--- src/rtl/matrix_loader_if.sv ---
// Handshake and memory write-port bundle between the element source, the loader and matrix_memory.
// The master side is the host stream source; the slave side is the loader itself.
interface matrix_loader_if #(
    parameter int DW = 8,
    parameter int AW = 7
);
    logic          start;
    logic [DW-1:0] in_data;
    logic          in_valid;
    logic          in_ready;
    logic [AW-1:0] addr;
    logic [DW-1:0] write_data;
    logic          write_enable;
    logic          read_enable;
    logic          busy;
    logic          done;

    modport master (
        output start, in_data, in_valid,
        input  in_ready, addr, write_data, write_enable, read_enable, busy, done
    );

    modport slave (
        input  start, in_data, in_valid,
        output in_ready, addr, write_data, write_enable, read_enable, busy, done
    );
endinterface

--- src/rtl/matrix_loader.sv ---
// Streams a ROWS x COLS matrix into matrix_memory, then snapshots it and pulses done.
// Define LOADER_TRANSPOSE_EN to store the matrix column-major (transposed B operand).
module matrix_loader #(
    parameter int ROWS = 10,
    parameter int COLS = 10,
    parameter int DW   = 8,
    parameter int AW   = 7
) (
    input  logic            clk,
    input  logic            rst,
    matrix_loader_if.slave  bus
);
    localparam int RW = (ROWS > 1) ? $clog2(ROWS) : 1;
    localparam int CW = (COLS > 1) ? $clog2(COLS) : 1;
    localparam logic [RW-1:0] ROW_LAST = RW'(ROWS - 1);
    localparam logic [CW-1:0] COL_LAST = CW'(COLS - 1);
`ifdef LOADER_TRANSPOSE_EN
    localparam logic [AW-1:0] ADDR_STEP = AW'(ROWS);
`else
    localparam logic [AW-1:0] ADDR_STEP = AW'(1);
`endif

    typedef enum logic [2:0] {
        S_IDLE,
        S_LOAD,
        S_FLUSH,
        S_SNAP,
        S_DONE
    } state_t;

    state_t        r_state;
    state_t        w_next;
    logic [RW-1:0] r_row;
    logic [CW-1:0] r_col;
    logic [AW-1:0] r_runAddr;
    logic [AW-1:0] r_addr;
    logic [DW-1:0] r_writeData;
    logic          r_writeEnable;
    logic          w_beat;
    logic          w_colLast;
    logic          w_rowLast;
    logic          w_lastBeat;
    logic          w_inReady;
    logic          w_busy;
    logic          w_readEnable;
    logic          w_done;

    assign w_beat     = bus.in_valid && (r_state == S_LOAD);
    assign w_colLast  = (r_col == COL_LAST);
    assign w_rowLast  = (r_row == ROW_LAST);
    assign w_lastBeat = w_beat && w_colLast && w_rowLast;

    always_ff @(posedge clk) begin
        if (rst) begin
            r_state <= S_IDLE;
        end else begin
            r_state <= w_next;
        end
    end

    always_comb begin
        w_next       = r_state;
        w_inReady    = 1'b0;
        w_busy       = 1'b1;
        w_readEnable = 1'b0;
        w_done       = 1'b0;
        case (r_state)
            S_IDLE: begin
                w_busy = 1'b0;
                if (bus.start) begin
                    w_next = S_LOAD;
                end
            end
            S_LOAD: begin
                w_inReady = 1'b1;
                if (w_lastBeat) begin
                    w_next = S_FLUSH;
                end
            end
            S_FLUSH: begin
                w_next = S_SNAP;
            end
            S_SNAP: begin
                w_readEnable = 1'b1;
                w_next       = S_DONE;
            end
            S_DONE: begin
                w_done = 1'b1;
                w_next = S_IDLE;
            end
            default: begin
                w_next = S_IDLE;
            end
        endcase
    end

    // The running address always holds the address of the next element, so each
    // beat only copies it out and steps it; the counters only detect wrap points.
    always_ff @(posedge clk) begin
        if (rst) begin
            r_row         <= '0;
            r_col         <= '0;
            r_runAddr     <= '0;
            r_addr        <= '0;
            r_writeData   <= '0;
            r_writeEnable <= 1'b0;
        end else begin
            r_writeEnable <= w_beat;
            if (w_beat) begin
                r_addr      <= r_runAddr;
                r_writeData <= bus.in_data;
                if (w_colLast) begin
                    r_col <= '0;
                    if (w_rowLast) begin
                        r_row     <= '0;
                        r_runAddr <= '0;
                    end else begin
                        r_row     <= r_row + 1'b1;
`ifdef LOADER_TRANSPOSE_EN
                        r_runAddr <= AW'(r_row) + AW'(1);
`else
                        r_runAddr <= r_runAddr + ADDR_STEP;
`endif
                    end
                end else begin
                    r_col     <= r_col + 1'b1;
                    r_runAddr <= r_runAddr + ADDR_STEP;
                end
            end
        end
    end

    assign bus.in_ready     = w_inReady;
    assign bus.busy         = w_busy;
    assign bus.read_enable  = w_readEnable;
    assign bus.done         = w_done;
    assign bus.addr         = r_addr;
    assign bus.write_data   = r_writeData;
    assign bus.write_enable = r_writeEnable;
endmodule

--- src/flat_wrapper.sv ---
// flat-port wrapper written by rule: the top's interface ports become plain ports
module matrix_loader_flat 
#(
    parameter int ROWS = 10,
    parameter int COLS = 10,
    parameter int DW   = 8,
    parameter int AW   = 7
)
  (clk, rst, bus_start, bus_in_data, bus_in_valid, bus_in_ready, bus_addr, bus_write_data, bus_write_enable, bus_read_enable, bus_busy, bus_done);
  matrix_loader_if #(.DW(DW), .AW(AW)) bus_i ();
  input  logic clk;
  input  logic rst;
  input wire logic [$bits(bus_i.start)-1:0] bus_start;
  input wire logic [$bits(bus_i.in_data)-1:0] bus_in_data;
  input wire logic [$bits(bus_i.in_valid)-1:0] bus_in_valid;
  output wire logic [$bits(bus_i.in_ready)-1:0] bus_in_ready;
  output wire logic [$bits(bus_i.addr)-1:0] bus_addr;
  output wire logic [$bits(bus_i.write_data)-1:0] bus_write_data;
  output wire logic [$bits(bus_i.write_enable)-1:0] bus_write_enable;
  output wire logic [$bits(bus_i.read_enable)-1:0] bus_read_enable;
  output wire logic [$bits(bus_i.busy)-1:0] bus_busy;
  output wire logic [$bits(bus_i.done)-1:0] bus_done;
  assign bus_i.start = bus_start;
  assign bus_i.in_data = bus_in_data;
  assign bus_i.in_valid = bus_in_valid;
  assign bus_in_ready = bus_i.in_ready;
  assign bus_addr = bus_i.addr;
  assign bus_write_data = bus_i.write_data;
  assign bus_write_enable = bus_i.write_enable;
  assign bus_read_enable = bus_i.read_enable;
  assign bus_busy = bus_i.busy;
  assign bus_done = bus_i.done;
  matrix_loader #(.ROWS(ROWS), .COLS(COLS), .DW(DW), .AW(AW)) u_core (.clk(clk), .rst(rst), .bus(bus_i));
endmodule
--- config.mk ---
export PLATFORM = asap7
export DESIGN_NAME = matrix_loader_flat
export DESIGN_NICKNAME = d
export VERILOG_FILES = /design/src/rtl/matrix_loader_if.sv /design/src/rtl/matrix_loader.sv /design/src/flat_wrapper.sv
export SDC_FILE = /design/constraint.sdc
export NUM_CORES = 1
export LEC_CHECK = 0
export ABC_AREA = 1
export BUFFER_PORTS_ARGS = -buffer_cell BUFx4_ASAP7_75t_R
export CAP_MARGIN = 10
export CORE_MARGIN = 1
export CORE_UTILIZATION = 40
export CORNER = BC
export CTS_CLUSTER_SIZE = 16
export DETAILED_ROUTE_END_ITERATION = 10
export HOLD_SLACK_MARGIN = 12.0
export PLACE_DENSITY = 0.62
export SLEW_MARGIN = 0
export SYNTH_ARGS = -nofsm -noshare
export SYNTH_HDL_FRONTEND = slang
export SYNTH_SLANG_ARGS = --single-unit
--- constraint.sdc ---
# times in ps, capacitances in fF
create_clock -name clk -period 205 [get_ports clk]
set_clock_uncertainty 15 [all_clocks]
set_input_delay 41 -clock clk [delete_from_list [all_inputs] [get_ports clk]]
set_output_delay 41 -clock clk [all_outputs]
set_load 3 [all_outputs]
-- Word-level counts from Yosys, hierarchy flattened
Index checks and enable logic that the tools add are counted.
- bits in registers: 34
- input bits: 12
- output and inout bits: 20
- $add $sub $neg: 3
- equality and inequality tests: 8
- muxes and demuxes: 11
- reduce and logical (&&, ||, !) cells: 6
- operators with widths (operator ; number):
    $mux W7 ; 2
    $pmux W3 S4 ; 1
    $add A4 B1 Y4 const B ; 2
    $eq A4 B4 Y1 const B ; 2
    $mux W4 ; 2
    $add A7 B1 Y7 const B ; 1
    $eq A3 B2 Y1 const B ; 2
    $mux W3 ; 2
    $mux W1 ; 4
    $reduce_and A2 Y1 ; 2
    $eq A3 B1 Y1 const B ; 1
    $eq A3 B3 Y1 const B ; 1
    $logic_and A1 B1 Y1 ; 3
    $logic_not A3 Y1 ; 1
    $ne A2 B1 Y1 const B ; 1
    $ne A2 B2 Y1 const B ; 1

-- Longest topological paths before layout
Gate-level depths: netlist of run 1.
- depth after elaboration: 6
- gate-level depth with buffers: 7

-- Worst setup path before layout of run 1
OpenSTA, ideal clock, no wires.
- path type: flip-flop to flip-flop
- start point: register u_core.r_state[2]
- end point: register u_core.r_writeData[4] (netlist: u_core.bus.write_data[4])
- setup time: 15.0 ps
- arrival time: 153.3 ps
- path slack: 21.7 ps
- stages on the path, launching flop included: 7
- buffers on the path: 2
- clock period less this slack: 183.3 ps
- cells stage by stage: DFFHQNx1 -> NAND3x2 -> NOR2x2 -> INVx4 -> BUFx6f -> BUFx12f -> OA21x2
- word-level cells in the longest chain between the ends: 2
- RTL lines (element ; RTL line ; source):
    from (decl) ; matrix_loader.sv:31 ; state_t r_state;
    from (signal assigned) ; matrix_loader.sv:57 ; r_state <= w_next;
    $eq A3 B1 Y1 ; matrix_loader.sv:48 ; assign w_beat = bus.in_valid && (r_state == S_LOAD);
    $logic_and A1 B1 Y1 ; matrix_loader.sv:48 ;
    to (signal assigned) ; matrix_loader.sv:111 ; r_writeData <= bus.in_data;
    to (decl) ; matrix_loader.sv:37 ; logic [DW-1:0] r_writeData;
No other way between the ends.
A chain may end at the register's enable or synchronous reset.

-- Worst setup path after layout of run 1
- start point: register u_core.r_state[2]
- end point: output bus_busy
- word-level cells in the longest chain between the ends: 2
- RTL lines (element ; RTL line ; source):
    $logic_not A3 Y1 ; matrix_loader.sv:67 ; case (r_state)
    $mux W1 ; matrix_loader.sv:67 ;
    to (decl) ; flat_wrapper.sv:21 ; output wire logic [$bits(bus_i.busy)-1:0] bus_busy;
No other way between the ends.

==> results_dict.tcl, run 1 <==
set metrics [dict create \
    drv_slew 0 \
    numCtsBuffers 5 \
    worstPathCellList "BUFx6f -> AND2x2 -> NAND2x1 -> BUFx4f" \
    rr_worst_depth 6 \
    crit_buf_inv 2 \
    via_per_inst 5.39 \
    netlist_area_um2 24.7 \
    clk_latency_ps 38 \
    hold_violations 0 \
    grt_max_degree 18 \
    n_antenna_cell 0 \
    port_buffers 31 \
    start_util_pct 42.0 \
    hold_class "in -> reg" \
    timing.final.crit_share_pct 97.9 \
    leakage_nw 19.8 \
    cp.required_ps 149 \
    io_pins 32 \
    wl_per_cell_um 1.35 \
    startpoint "u_core.r_state[2]" \
    layout_commonest_cell "DFFHQNx1" \
    die_h_um 9.86 \
    drt_wl_total_um 408 \
    reg2reg_slack_ps 12 \
    die_w_um 9.86 \
    pre_cts_ws_ps 16.7 \
    clock_tree.root_cell "BUFx2" \
    grt_pass1_vias 1575 \
    wl_m4_um 24 \
    vias 1629 \
    maxCapViolations 0 \
    dp_hpwl_um 306 \
    firstDrtPassIters 3 \
    grt_pass1_wl_um 687 \
    rsz0062_at_grt "yes" \
    drt_iter0_drc 14 \
    cts_tree "done" \
    post-place-cells 280 \
    overflow 0 \
    ant_nets 0 \
    synth_fp_nets 207 \
    grt.total_usage_pct 5.47 \
    h-tree-depth 2 \
    r2r_start "u_core.r_state[1]" \
    cp_slowest_cell "DFFHQNx2" \
    worstPathArrival_ps 145 \
    path_clk_slew_ps 23 \
    tns_ps 0 \
    rows 28 \
    final_cell_mix "DFFHQNx1, INVx1, BUFx4" \
    final_cells 302 \
    design_area_um2 31.2 \
    fin_util_pct 53.1 \
    status "completed" \
    core_um2 58.8 \
    yosys_warnings 1 \
    clock_path_buffers 2 \
    r2r_end "u_core.r_col[1]" \
    critical_path.max_fanout 4 \
    yosysUniqueCellTypes 26 \
    drcViolationCount 0 \
    syn_inst 195 \
    cts_sinks 34 \
    ir_drop_mv 4.17 \
    pwr_density_cell_nw_per_um2 16500 \
    syn_area_per_cell_um2 0.127 \
    place.gp.congestion 0.519 \
    post-route-min-period_ps 201 \
    startpoint_type "flip-flop" \
    final_net_count 257 \
    fmax_mhz 4980 \
    critPathTopFamily "flip-flops" \
    wl_m3_um 180 \
    place_area_um2 29.2 \
    die_area_um2 97.1 \
    wl_m2_um 184 \
    crit_end "bus_busy" \
    cp.depth 4 \
    setup_ws_ps 4.24 \
    setup_viol 0 \
    slowest_delay_ps 52 \
    ys_seq_elements 34 \
    drive_above_1_share_pct 41.5 \
    path_class "reg -> out" \
    slew_headroom_pct 73.0 \
    endpoint_kind "output port" \
    area_growth_syn_to_layout_pct 26.5 \
    tightest_slew_ps 86.3 \
    yosysSeqAreaShare_pct 40.2 \
]
[repair_timing]
item,CTS,global route
resized for setup,4,4
endpoints found under the hold margin,8,0
hold buffers,8,0
pin swaps,1,1
setup buffers,3,3
endpoints found under the setup margin,2,4
[sequential cells by signal (all words and copies together), names as in the netlist]
| name | count |
|---|---|
| u_core.bus.write_data | 8 |
| u_core.bus.addr | 7 |
| u_core.r_runAddr | 7 |
| u_core.r_col | 4 |
| u_core.r_row | 4 |
| u_core.r_state | 3 |
| u_core.bus.write_enable | 1 |
[cell usage after synthesis]
| library cell | instances | area, µm² |
|---|---|---|
| BUFx12f | 1 | 0.262 |
| XOR2x1 | 1 | 0.175 |
| DFFHQNx1 | 34 | 9.91 |
| NOR3x1 | 1 | 0.160 |
| OAI21x1 | 2 | 0.233 |
| BUFx2 | 3 | 0.219 |
| INVx1 | 32 | 1.40 |
| OAI22x1 | 1 | 0.146 |
| OA21x2 | 20 | 2.04 |
| NAND3x2 | 1 | 0.292 |
| INVx2 | 1 | 0.0583 |
| AO21x1 | 18 | 1.57 |
| INVx3 | 1 | 0.0729 |
| AO21x2 | 1 | 0.102 |
| BUFx6f | 1 | 0.146 |
| NAND2x1 | 20 | 1.75 |
| AND3x1 | 4 | 0.350 |
| NOR2x1 | 11 | 0.962 |
| AND2x2 | 10 | 0.875 |
| INVx4 | 1 | 0.0875 |
| OR4x1 | 1 | 0.102 |
| BUFx3 | 2 | 0.175 |
| NAND3x1 | 3 | 0.481 |
| AOI21x1 | 20 | 2.33 |
| XOR2x2 | 3 | 0.481 |
| NOR2x2 | 2 | 0.292 |
[worst min-delay path by stage]
stage	startpoint	to	slack, ps	depth (start not counted)
after floorplan	u_core.bus.addr[1]	u_core.bus.addr[1]	20	1
after global placement	u_core.bus.addr[3]	u_core.bus.addr[3]	21	1
after detailed placement	u_core.bus.addr[6]	u_core.bus.addr[6]	21	1
after CTS	bus_in_valid	u_core.r_runAddr[3]	13	3
after global routing	bus_in_valid	u_core.r_runAddr[3]	13	3
final	bus_in_valid	u_core.r_runAddr[3]	14	3
[per-stage QoR]
stage / total power [mW] / hold WS, ps
after floorplan: 0.330 / 20.1
after global placement: 0.353 / 21.4
after detailed placement: 0.353 / 21.2
after CTS: 0.518 / 13.3
after global routing: 0.528 / 13.4
final: 0.517 / 13.9
[worst register-to-register path, delay by kind of cell, from the launching register on]
family	cells	stage delay [ps]
flops	1	53
compound gates	2	36
simple gates	2	35
buf+inv	2	44
[layout make-up]
cell class,count,area (µm²)
fill,343,27.6
sequential,34,9.94
tap,56,1.63
clock buffer,8,0.787
multi-input combinational,119,12.3
timing repair buffer,50,4.87
inverter,35,1.65
[cell families after synthesis]
kind of cell / share of synthesized area [%]
AOI/OAI and AO/OA: 26.0
and+or+nand+nor: 21.3
buffers and inverters: 9.81
DFF: 40.2
xor gates and xnor gates: 2.66
[routing by layer]
metal  global-route usage (%)  up-vias  share of wire, %
M1                          -      714                 -
M6                          0        0                 0
M2                       12.6      837                45
M4                       2.33       21               5.9
M7                          0        -                 0
M5                       2.21        0               4.2
M3                       9.75       57                44
[where the power goes]
| part | total [mW] | switching [mW] | internal (mW) | leakage, nW |
|---|---|---|---|---|
| clock | 0.167 | 0.0836 | 0.0835 | 0.576 |
| sequential | 0.265 | 0.00524 | 0.260 | 5.67 |
| combinational | 0.0845 | 0.0406 | 0.0439 | 13.6 |
| total | 0.517 | 0.129 | 0.387 | 19.8 |
No activity file was read; power rests on OpenSTA's default activity.
==> run 2: changes to the inputs <==
- CORE_UTILIZATION: 40 -> 56
- PLACE_DENSITY: 0.62 -> 0.81
==> run 2 against run 1 <==
  * Count of clock-buffer cells in the layout decreased by 2
  * Cell count is 2.6% lower
  * Sequential share of layout area increased by 0.38 points
  * Maximum frequency fell by 1.3%
  * Register-to-register slack improved by 3 ps
  * Sequential cell count unchanged
  * Utilization is 19 points higher
  * Clock power fell by 26%
  * Total power down 8.4%
  * Wire length increased by 6.9%
==> results_dict.tcl, run 2 (synthesis results as in run 1) <==
set metrics [dict create \
    status "completed" \
    grt.total_usage_pct 7.72 \
    p_clk_share_pct 26.0 \
    cts_tree "done" \
    n_antenna_cell 0 \
    p_int_mw 0.348 \
    grt_pass1_wl_um 756 \
    core_um2 42.7 \
    drt_iter0_drc 12 \
    p_comb_share_pct 17.9 \
    maxCapViolations 0 \
    startpoint_type "flip-flop" \
    cp.required_ps 149 \
    dp_hpwl_um 331 \
    critical_path.max_fanout 4 \
    die_area_um2 74.6 \
    setup_ws_ps 1.60 \
    seqPwrFrac_pct 56.1 \
    die_w_um 8.64 \
    grt_pass1_vias 1773 \
    clock_tree.root_cell "BUFx2" \
    ant_nets 0 \
    io_pins 32 \
    fmax_mhz 4920 \
    drcViolationCount 0 \
    overflow 0 \
    port_buffers 31 \
    tightest_slew_ps 86.2 \
    rsz0062_at_grt "yes" \
    place.gp.congestion 0.511 \
    path_clk_slew_ps 22 \
    final_cell_mix "DFFHQNx1, INVx1, BUFx4" \
    swShare_pct 26.4 \
    clk_latency_ps 37 \
    slowest_delay_ps 55 \
    grt_max_degree 17 \
    hold_violations 0 \
    area_growth_syn_to_layout_pct 25.0 \
    firstDrtPassIters 2 \
    final_net_count 259 \
    start_util_pct 57.8 \
    post-place-cells 272 \
    vias 1703 \
    path_class "reg -> out" \
    layout_commonest_cell "DFFHQNx1" \
    finalPower_mw 0.473 \
    slew_headroom_pct 73.1 \
    cp_slowest_cell "DFFHQNx2" \
    final_cells 294 \
    worstPathCellList "INVx2 -> AND3x1 -> BUFx4" \
    post-route-min-period_ps 203 \
    leakage_nw 19.7 \
    numCtsBuffers 5 \
    h-tree-depth 2 \
    timing.final.crit_share_pct 99.2 \
    largest_reg_flops 8 \
    pwr_density_cell_nw_per_um2 15300 \
    setup_viol 0 \
    worstPathArrival_ps 147 \
    drv_slew 0 \
    clock_path_buffers 2 \
    ir_drop_mv 2.73 \
    cts_sinks 34 \
    p_sw_mw 0.125 \
    drt_wl_total_um 436 \
    drive_above_1_share_pct 41.9 \
    fillCellCount 236 \
    wl_per_cell_um 1.48 \
    via_per_inst 5.79 \
    die_h_um 8.64 \
    endpoint_kind "output port" \
    pre_cts_ws_ps 12.8 \
    hold_class "in -> reg" \
    fin_util_pct 72.3 \
    rows 24 \
]
-- run 2: path summary, 6_finish.rpt --
check / start / to / slack (ps) / cells past startpoint
worst max-delay path: u_core.r_state[1] / bus_read_enable / 2 / 3
worst min-delay path: rst / u_core.r_col[3] / 13 / 3
worst max register to register: u_core.r_state[1] / u_core.bus.addr[0] / 16 / 6
worst min register to register: u_core.bus.addr[3] / u_core.bus.addr[3] / 22 / 1
-- run 2: critical path: cells and delay by family, from the launching register on --
family	cells	cell delay (ps)
flops	1	55
buf+inv	2	33
simple gates	1	22
-- run 2: final cells by class --
class                           instances  area (µm²)  area share, %
Clock buffer                            6       0.481           1.56
Sequential cell                        34        9.94           32.2
Tap cell                               48        1.40           4.53
Inverter                               35        1.66           5.38
Multi-Input combinational cell        119        12.3           40.0
Timing Repair Buffer                   52        5.03           16.3
-- run 2: per-stage QoR --
stage | area (µm²) | hold slack (ps) | setup TNS [ps]
2_1_floorplan | 24.7 | 20.1 | 0
3_3_place_gp | 28.9 | 21.0 | 0
3_5_place_dp | 28.9 | 21.5 | 0
4_1_cts | 30.5 | 12.7 | 0
5_1_grt | 30.9 | 12.3 | -3.56
6_report | 30.9 | 12.9 | 0
-- run 2: power by group through the flow --
stage | sequential [mW] | combinational, mW | clock (mW)
after detailed placement | 0.276 | 0.0776 | 0
final | 0.265 | 0.0846 | 0.123
after CTS | 0.265 | 0.0836 | 0.125
after global routing | 0.266 | 0.0882 | 0.130
after floorplan | 0.275 | 0.0544 | 0
after global placement | 0.275 | 0.0767 | 0
-- run 2: layer usage --
layer  part of all wire, %  vias to the layer above  routed length (µm)  global-route usage, %
M3                      53                       78                 231                   16.8
M5                     4.6                        0                  20                   3.71
M4                     7.1                       23                  31                   2.72
M1                       -                      716                   -                      -
M6                       0                        0                   0                      0
M7                       0                        -                   0                      0
M2                      35                      886                 153                   14.2
-- run 2: what timing repair did --
action | in CTS | in global routing
hold buffers | 9 | 0
setup buffers | 3 | 4
setup endpoints to repair | 2 | 4
pin swaps | 1 | 1
hold endpoints to repair | 10 | 0
resized for setup | 6 | 3
==> run 3: changes to the inputs <==
- CELL_PAD_IN_SITES_DETAIL_PLACEMENT: not set -> 0
- CELL_PAD_IN_SITES_GLOBAL_PLACEMENT: not set -> 2
- CORE_UTILIZATION: 56 -> 39
- PLACE_DENSITY: 0.81 -> 0.86
- clock period: 205 -> 264 ps (I/O delays scaled with it)
==> run 3 against run 2 <==
  * Worst hold slack better by 4.1 ps
  * Sequential cell count unchanged
  * Wire length is 7.6% lower
  * First-iteration DRC count rose by 58%
  * Register-to-register slack better by 45 ps
  * Critical endpoint is now bus_in_ready
  * Largest cell class unchanged
==> results_dict.tcl, run 3 (synthesis results as in run 1) <==
set metrics [dict create \
    endpoint_kind "output port" \
    area_growth_syn_to_layout_pct 19.4 \
    finalPower_mw 0.368 \
    startpoint_type "flip-flop" \
    hold_start "bus_in_data[2]" \
    hold_path_depth 2 \
    cts_resized 0 \
    layout_commonest_cell "DFFHQNx1" \
    largest_reg_flops 8 \
    dp_hpwl_um 298 \
    tns_ps 0 \
    grt_max_degree 25 \
    clock_tree.root_cell "BUFx2" \
    pre_cts_ws_ps 50.2 \
    tightest_slew_ps 85.9 \
    die_area_um2 99.1 \
    place.gp.congestion 0.506 \
    postCtsHoldBufs 0 \
    final_net_count 240 \
    io_pins 32 \
    cp_slowest_cell "DFFHQNx1" \
    drive_above_1_share_pct 35.1 \
    timing.final.crit_share_pct 88.3 \
    grt_pass1_vias 1555 \
    slowest_delay_ps 54 \
    clock_path_buffers 2 \
    vias 1584 \
    critical_path.max_fanout 5 \
    clk_latency_ps 38 \
    slew_headroom_pct 73.2 \
    firstDrtPassIters 3 \
    leakage_nw 17.8 \
    cts_sinks 34 \
    rr_worst_depth 6 \
    final_cell_mix "DFFHQNx1, INVx1, BUFx4" \
    hold_end "u_core.bus.write_data[2]" \
    setup_ws_ps 30.8 \
    drt_iter0_drc 19 \
    drv_slew 0 \
    hold_class "in -> reg" \
    holdWs_ps 17.0 \
    drt_wl_total_um 403 \
    status "completed" \
    design_area_um2 29.5 \
    start_util_pct 40.0 \
    drcViolationCount 0 \
    cts_tree "done" \
    crit_buf_inv 2 \
    die_w_um 9.96 \
    ir_drop_mv 2.17 \
    grt.total_usage_pct 5.39 \
    fmax_mhz 4290 \
    reg2reg_slack_ps 60 \
    n_antenna_cell 0 \
    rows 29 \
    path_clk_slew_ps 24 \
    wl_m4_um 25 \
    maxCapViolations 0 \
    wl_m2_um 173 \
    setup_viol 0 \
    path_class "reg -> out" \
    cp.required_ps 196 \
    place_area_um2 28.9 \
    r2r_end "u_core.r_row[1]" \
    h-tree-depth 2 \
    grt_pass1_wl_um 681 \
    die_h_um 9.96 \
    hold_violations 0 \
    port_buffers 31 \
    ant_nets 0 \
    wl_m3_um 185 \
    wl_per_cell_um 1.41 \
    critPathTopFamily "flip-flops" \
    r2r_start "u_core.r_state[2]" \
    worstPathArrival_ps 165 \
    core_um2 61.7 \
    via_per_inst 5.54 \
    worstPathCellList "NAND3x2 -> INVx1 -> BUFx4" \
    rsz0062_at_grt "no" \
    pwr_density_cell_nw_per_um2 12500 \
    post-route-min-period_ps 233 \
    postCtsSetupBuffers 0 \
    numCtsBuffers 5 \
    overflow 0 \
]
[run 3: cell types whose count changed in the layout (fill, tap and decap cells not counted), sizes merged]
cell | previous run | this run
BUF | 58 | 39
INV | 35 | 36
[run 3: worst max path at each step]
stage | startpoint | depth (start not counted) | end
6_report | u_core.r_state[2] | 3 | bus_in_ready
2_1_floorplan | u_core.r_state[2] | 6 | u_core.bus.write_data[4]
3_5_place_dp | bus_in_valid | 7 | u_core.r_row[1]
4_1_cts | u_core.r_state[2] | 3 | bus_in_ready
3_3_place_gp | bus_in_valid | 7 | u_core.r_row[1]
5_1_grt | u_core.r_state[2] | 3 | bus_in_ready
[run 3: area by class of cell]
type / count / area (µm²)
Fill cell: 324 / 32.3
Multi-Input combinational cell: 119 / 12.3
Sequential cell: 34 / 9.91
Timing Repair Buffer: 33 / 3.34
Tap cell: 58 / 1.69
Inverter: 35 / 1.62
Clock buffer: 6 / 0.481
Clock inverter: 1 / 0.0729
[run 3: per-layer routing]
metal  global-route usage [%]  vias to the layer above  share of wire, %
M7                          0                        -                 0
M6                          0                        0                 0
M5                       2.42                        0               4.5
M4                       2.73                       25               6.2
M3                       9.67                       55                46
M2                       11.7                      826                43
M1                          -                      678                 -
[run 3: per-stage QoR]
stage	util, %	std cells
2_1_floorplan	-	195
3_3_place_gp	46.8	279
3_5_place_dp	46.8	279
4_1_cts	47.7	286
5_1_grt	47.7	286
6_report	47.7	286
[run 3: power by group]
| part | switching (mW) | internal, mW | total, mW | leakage [nW] |
|---|---|---|---|---|
| registers | 0.00427 | 0.202 | 0.206 | 5.57 |
| clock network | 0.0669 | 0.0367 | 0.104 | 0.353 |
| logic | 0.0297 | 0.0287 | 0.0584 | 11.9 |
